==> src/rtl/operand_issue.sv <==
// RV32I decode / operand-issue stage in front of the ALU.
// Decodes OP, OP-IMM, LUI and AUIPC into one registered entry with a valid/ready handshake.
module operand_issue #(
  parameter bit WB_BYPASS    = 1'b1,
  parameter bit REFRESH_HELD = 1'b1
) (
  input  logic        clk_i,
  input  logic        rst_ni,
  input  logic        flush_i,
  input  logic        in_valid_i,
  output logic        in_ready_o,
  input  logic [31:0] instr_i,
  input  logic [31:0] pc_i,
  output logic [4:0]  rs1_addr_o,
  output logic [4:0]  rs2_addr_o,
  input  logic [31:0] rs1_data_i,
  input  logic [31:0] rs2_data_i,
  input  logic        wb_we_i,
  input  logic [4:0]  wb_rd_i,
  input  logic [31:0] wb_data_i,
  output logic        out_valid_o,
  input  logic        out_ready_i,
  output logic [31:0] operand_1_o,
  output logic [31:0] operand_2_o,
  output logic [6:0]  funct7_o,
  output logic [2:0]  funct3_o,
  output logic [4:0]  rd_o,
  output logic        rd_we_o,
  output logic        illegal_o
);

  localparam logic [6:0] OPC_OP     = 7'b0110011;
  localparam logic [6:0] OPC_OP_IMM = 7'b0010011;
  localparam logic [6:0] OPC_LUI    = 7'b0110111;
  localparam logic [6:0] OPC_AUIPC  = 7'b0010111;

  localparam logic [6:0] F7_NORMAL  = 7'b0000000;
  localparam logic [6:0] F7_ALT     = 7'b0100000;

  localparam logic [2:0] F3_ADD     = 3'b000;
  localparam logic [2:0] F3_SLL     = 3'b001;
  localparam logic [2:0] F3_SRL     = 3'b101;

  typedef enum logic {
    ST_EMPTY = 1'b0,
    ST_FULL  = 1'b1
  } state_e;

  state_e state_q, state_d;

  // Instruction fields
  logic [6:0]  opcode;
  logic [2:0]  f3;
  logic [6:0]  f7;
  logic [4:0]  rd;
  logic [31:0] imm_i;
  logic [31:0] imm_u;

  assign opcode = instr_i[6:0];
  assign f3     = instr_i[14:12];
  assign f7     = instr_i[31:25];
  assign rd     = instr_i[11:7];
  assign imm_i  = {{20{instr_i[31]}}, instr_i[31:20]};
  assign imm_u  = {instr_i[31:12], 12'b0};

  assign rs1_addr_o = instr_i[19:15];
  assign rs2_addr_o = instr_i[24:20];

  // Index 0 is rs1 / operand_1, index 1 is rs2 / operand_2.
  logic [4:0]  rs_addr [2];
  logic [31:0] rs_data [2];
  logic [31:0] rs_val  [2];

  assign rs_addr[0] = rs1_addr_o;
  assign rs_addr[1] = rs2_addr_o;
  assign rs_data[0] = rs1_data_i;
  assign rs_data[1] = rs2_data_i;

  // Held-entry bookkeeping used to refresh operands from later writebacks
  logic [4:0]  held_addr_q [2];
  logic [1:0]  held_src_q;
  logic [1:0]  refresh_hit;

  genvar gi;
  generate
    for (gi = 0; gi < 2; gi++) begin : g_port
      assign rs_val[gi] = (rs_addr[gi] == 5'd0) ? 32'd0 :
                          (WB_BYPASS && wb_we_i && (wb_rd_i == rs_addr[gi])) ? wb_data_i :
                          rs_data[gi];

      assign refresh_hit[gi] = REFRESH_HELD && held_src_q[gi] && wb_we_i &&
                               (wb_rd_i != 5'd0) && (wb_rd_i == held_addr_q[gi]);
    end
  endgenerate

  // Decode of the instruction currently presented at the input
  logic [31:0] dec_op1;
  logic [31:0] dec_op2;
  logic [6:0]  dec_f7;
  logic [2:0]  dec_f3;
  logic        dec_legal;
  logic [1:0]  dec_src;
  logic        dec_rd_we;

  always_comb begin
    dec_op1   = 32'd0;
    dec_op2   = 32'd0;
    dec_f7    = F7_NORMAL;
    dec_f3    = F3_ADD;
    dec_legal = 1'b0;
    dec_src   = 2'b00;

    unique case (opcode)
      OPC_OP: begin
        dec_legal = (f7 == F7_NORMAL) ||
                    ((f7 == F7_ALT) && ((f3 == F3_ADD) || (f3 == F3_SRL)));
        if (dec_legal) begin
          dec_op1 = rs_val[0];
          dec_op2 = rs_val[1];
          dec_f7  = f7;
          dec_f3  = f3;
          dec_src = 2'b11;
        end
      end

      OPC_OP_IMM: begin
        // Only shifts carry a funct7 field; ADDI with imm[11:5]=0100000 is still an add.
        unique case (f3)
          F3_SLL:  dec_legal = (f7 == F7_NORMAL);
          F3_SRL:  dec_legal = (f7 == F7_NORMAL) || (f7 == F7_ALT);
          default: dec_legal = 1'b1;
        endcase
        if (dec_legal) begin
          dec_op1 = rs_val[0];
          dec_op2 = imm_i;
          dec_f3  = f3;
          dec_f7  = ((f3 == F3_SRL) && (f7 == F7_ALT)) ? F7_ALT : F7_NORMAL;
          dec_src = 2'b01;
        end
      end

      OPC_LUI: begin
        dec_legal = 1'b1;
        dec_op2   = imm_u;
      end

      OPC_AUIPC: begin
        dec_legal = 1'b1;
        dec_op1   = pc_i;
        dec_op2   = imm_u;
      end

      default: begin
        dec_legal = 1'b0;
      end
    endcase
  end

  assign dec_rd_we = dec_legal && (rd != 5'd0);

  // Handshake and state control
  logic accept;
  logic consume;
  logic load_en;
  logic refresh_en;

  assign in_ready_o  = rst_ni && !flush_i && ((state_q == ST_EMPTY) || out_ready_i);
  assign accept      = in_valid_i && in_ready_o;
  assign consume     = (state_q == ST_FULL) && out_ready_i;
  assign out_valid_o = (state_q == ST_FULL);

  always_comb begin
    state_d    = state_q;
    load_en    = 1'b0;
    refresh_en = 1'b0;

    if (flush_i) begin
      state_d = ST_EMPTY;
    end else if (accept) begin
      state_d = ST_FULL;
      load_en = 1'b1;
    end else if (consume) begin
      state_d = ST_EMPTY;
    end else if (state_q == ST_FULL) begin
      refresh_en = 1'b1;
    end
  end

  // Output entry registers
  logic [31:0] operand_1_q;
  logic [31:0] operand_2_q;
  logic [6:0]  funct7_q;
  logic [2:0]  funct3_q;
  logic [4:0]  rd_q;
  logic        rd_we_q;
  logic        illegal_q;

  always_ff @(posedge clk_i or negedge rst_ni) begin
    if (!rst_ni) begin
      state_q        <= ST_EMPTY;
      operand_1_q    <= 32'd0;
      operand_2_q    <= 32'd0;
      funct7_q       <= F7_NORMAL;
      funct3_q       <= F3_ADD;
      rd_q           <= 5'd0;
      rd_we_q        <= 1'b0;
      illegal_q      <= 1'b0;
      held_addr_q[0] <= 5'd0;
      held_addr_q[1] <= 5'd0;
      held_src_q     <= 2'b00;
    end else begin
      state_q <= state_d;
      if (load_en) begin
        operand_1_q    <= dec_op1;
        operand_2_q    <= dec_op2;
        funct7_q       <= dec_f7;
        funct3_q       <= dec_f3;
        rd_q           <= rd;
        rd_we_q        <= dec_rd_we;
        illegal_q      <= !dec_legal;
        held_addr_q[0] <= rs_addr[0];
        held_addr_q[1] <= rs_addr[1];
        held_src_q     <= dec_src;
      end else if (refresh_en) begin
        // A stalled entry must not go stale against registers written meanwhile.
        if (refresh_hit[0]) begin
          operand_1_q <= wb_data_i;
        end
        if (refresh_hit[1]) begin
          operand_2_q <= wb_data_i;
        end
      end
    end
  end

  assign operand_1_o = operand_1_q;
  assign operand_2_o = operand_2_q;
  assign funct7_o    = funct7_q;
  assign funct3_o    = funct3_q;
  assign rd_o        = rd_q;
  assign rd_we_o     = rd_we_q;
  assign illegal_o   = illegal_q;

endmodule

==> config.mk <==
export PLATFORM = ihp-sg13g2
export DESIGN_NAME = operand_issue
export DESIGN_NICKNAME = d
export VERILOG_FILES = /design/src/rtl/operand_issue.sv
export SDC_FILE = /design/constraint.sdc
export NUM_CORES = 1
export LEC_CHECK = 0
export ABC_AREA = 1
export BUFFER_PORTS_ARGS = -buffer_cell sg13g2_buf_2
export CORE_MARGIN = 17
export CORE_UTILIZATION = 47
export CTS_BUF_LIST = sg13g2_buf_2
export CTS_CLUSTER_DIAMETER = 150
export DETAILED_ROUTE_END_ITERATION = 10
export GPL_TIMING_DRIVEN = 0
export PLACE_DENSITY = 0.9
export SETUP_SLACK_MARGIN = 0.02
export SLEW_MARGIN = 30
export SYNTH_ARGS = -nofsm -noshare
export SYNTH_HDL_FRONTEND = slang
export SYNTH_SLANG_ARGS = --single-unit
==> constraint.sdc <==
create_clock -name clk_i -period 1.2 [get_ports clk_i]
set_input_delay 0.18 -clock clk_i [delete_from_list [all_inputs] [get_ports clk_i]]
set_output_delay 0.18 -clock clk_i [all_outputs]
set_load 0.02 [all_outputs]
==> metrics.md <==
| Metric | Value |
|---|---|
| Count of cell types in the netlist | `31` |
| Total gr overflow | `0` |
| Critical Setup Path Class | `input port to flip-flop` |
| RePlAce Congestion | `~0.61` |
| Layout cell share with drive strength beyond 1 | `34.99%` |
| Worst-path clk slew | `0.07 ns` |
| Slew Limit Fails | `0` |
| Htree depth | `4` |
| FP Rows | `40` |
| Most frequent cells in the layout | `buf_2, nand2_1, buf_1, dfrbpq_1, nor2_1` |
| Setup-failing EPs final | `54` |
| Fmax achieved | `0.7635 GHz` |
| Min Tclk post-route | `roughly 1.3 ns` |
| Synth top area cells | `dfrbpq_1, nand2_1, a22oi_1` |
| Worst-path fanout max | `8` |
| Largest net degree at the start of global routing | `17` |
| Failing checks | `fanout limit, setup timing` |
| Fillcell total | `between 1000 and 1500` |
| Initial antenna violation count | `0` |
| DR WL/cell | `30.59 um` |
| Yosys warning count | `1` |
| Die Footprint | `36100 sq um` |
| Core area | `between 20000 and 25000 sq um` |
| CP startpoint kind | `input port` |
| Worst Clk Skew | `0.01507 ns` |
| Status | `finished with violations` |
| RSZ-0062 raised after global routing | `true` |
| Leading area contributor after synthesis | `dfrbpq_1` |
| WHS | `~0.06 ns` |
| Commonest non-fill, non-tap cell in the layout | `buf_2` |
| Worst setup EP type | `flip-flop` |
| DR WL Metal3 | `16930 um` |
| First-pass GRT wire length | `56110 um` |
| Yosys top cell area share | `37.70%` |
| Max Cap Viol | `0` |
| IO Pins | `between 200 and 300` |
| PwrDens | `395.5 nW/um^2` |
| Placed Instances | `around 1200` |
| Register area share after synthesis | `37.70%` |
| Pre-CTS WS | `-1.221 ns` |
| Final Non-Filler Cells | `1286` |
| Design Area, Final | `15650 sq um` |
| Initial detailed-routing violation count | `about 550` |
| HPWL Detailed | `31270 um` |
| CTS tree | `done` |
| Relative slew slack | `~83%` |
| Starting Density | `48.64%` |
| Residual DRC count | `0` |
| Tapcells | `0` |
| IO buf count | `roughly 250` |
| Leakage power | `approximately 0.6 uW` |
| Clock Latency Late Sink | `roughly 0.36 ns` |
| Num CTS Buffers | `17` |
| Cells after Synth | `892` |
| Post-route ant nets | `0` |
| Setup WS post-layout | `-0.1098 ns` |
| Die height | `190 um` |
| Worst hold path type | `input port to async pin` |
| Area Overhead vs Synth | `36.87%` |
| CP arrival | `1.55 ns` |
| Final Cycle Share | `109.2%` |
| Drt first pass iters | `5` |
| Syn avg cell area | `12.82 sq um` |
| Num Clock Sinks | `88` |
| Deepest clock path buffer count | `2` |
| Metal2 WL | `18480 um` |
| Worst slew pin tran | `0.4192 ns` |
| Via count | `7955` |
| Placed cell areas | `approximately 14000 sq um` |
| FF+latch count, synth | `88` |
| Tot GR Track Use | `around 14%` |
| Crit path required time | `1.44 ns` |
| Mapped Area | `11440 sq um` |
| Metal4 Wirelength | `3766 um` |
| Final hold vios | `0` |
| Vias per inst | `6.186` |
| Layout Nets | `1451` |
| # diodes | `0` |
| Peak supply drop | `0.008427 V` |
| Vias in the first global route | `about 7500` |
| Die Wd | `approximately 190 um` |
| Final wirelength | `approximately 39000 um` |
| Root Driver | `buf_2` |
| Max-fanout violation count | `1` |
[worst max-delay path, cell delays in order]
cell and delay, ns:
buf_2 0.06, nor3_2 0.11, nand4_1 0.18, nor2_1 0.11, buf_1 0.10, nand2_2 0.04, buf_4 0.08, buf_8 0.08
nand2_2 0.04, buf_8 0.09, buf_8 0.08, buf_2 0.12, nand3_1 0.09, nand2_1 0.06, nand2_1 0.07, nand2_1 0.04
[per-layer routing]
metal   vias up  GRT usage, %  share of wire, %
Metal1     3745             -                 -
Metal5        -        0.1355              0.40
Metal3      539         21.35                43
Metal4       14         1.553               9.6
Metal2     3657         34.57                47
[registers in the layout, indices dropped and copies added, names as in the netlist]
signal and count:
rd_we_o 1, funct7_o 1, funct3_o 3, held_src_q 2
operand_2_o 32, illegal_o 1, rd_o 5, operand_1_o 32
out_valid_o 1, held_addr_q 10
[area by class of cell]
| class | count | area [sq um] | share of cell area (%) |
|---|---|---|---|
| multi-input cells | 657 | 5908 | 37.74 |
| plain buffers | 80 | 1005 | 6.421 |
| inverters | 65 | 382.8 | 2.446 |
| clock buffers | 17 | 154.2 | 0.9852 |
| flip-flops and latches | 88 | 4318 | 27.58 |
| clock inverters | 8 | 43.55 | 0.2782 |
| repair buffers | 365 | 3799 | 24.27 |
| tie cells | 6 | 43.55 | 0.2782 |
[where the power goes]
part | internal (uW) | switching (uW)
clock | 298 | 691
sequential | 4090 | 55.1
combinational | 510 | 545
[worst paths after layout]
| check | start | end | slack [ns] | depth (start not counted) |
|---|---|---|---|---|
| worst min-delay path | rst_ni | held_addr_q[9] | 0.06 | 1 |
| min in group clk_i | pc_i[25] | operand_1_o[25] | 0.06 | 5 |
| worst max register to register | held_addr_q[5] | operand_1_o[3] | -0.11 | 9 |
| max in group asynchronous | rst_ni | funct3_o[1] | 0.42 | 4 |
| worst min register to register | illegal_o | illegal_o | 0.31 | 2 |
| worst max-delay path | instr_i[3] | operand_1_o[14] | -0.11 | 16 |
[stage by stage]
stage	power (uW)	setup TNS, ns	utilization, %
final	6191	-2.738	66.57
after global routing	6369	-4.948	66.57
after CTS	6091	-2.486	64.57
after detailed placement	5130	-88.65	60.84
after global placement	5075	-126.36	58.62
after floorplan	4663	0	-
[logic make-up (layout without fill, tap and decap cells)]
group | count (synthesis) | count (layout) | share of synthesized area [%]
AO/OA/AOI/OAI | 171 | 171 | 14.53
XOR/XNOR | 15 | 15 | 1.904
buffers and inverters | 146 | 535 | 11.41
other | 1 | 6 | 0.06346
multiplexers | 7 | 7 | 1.111
flip-flops | 88 | 88 | 37.70
AND/OR/NAND/NOR | 464 | 464 | 33.29
[synthesized netlist by cell type, drive strengths merged]
| cell | n |
|---|---|
| a21oi | 53 |
| a221oi | 1 |
| a22oi | 59 |
| and2 | 1 |
| and3 | 1 |
| buf | 81 |
| dfrbpq | 88 |
| inv | 65 |
| mux2 | 7 |
| nand2 | 282 |
| nand2b | 28 |
| nand3 | 53 |
| nand4 | 7 |
| nor2 | 77 |
| nor2b | 3 |
| nor3 | 9 |
| nor4 | 3 |
| o21ai | 58 |
| tielo | 1 |
| xnor2 | 5 |
| xor2 | 10 |
[timing repair]
action,CTS,global route
pin swaps,43,62
setup endpoints to repair,89,70
hold buffers,1,8
setup buffers,30,11
gates resized for setup,104,43
endpoints found under the hold margin,1,9
Power figures use the tool's default switching activity.
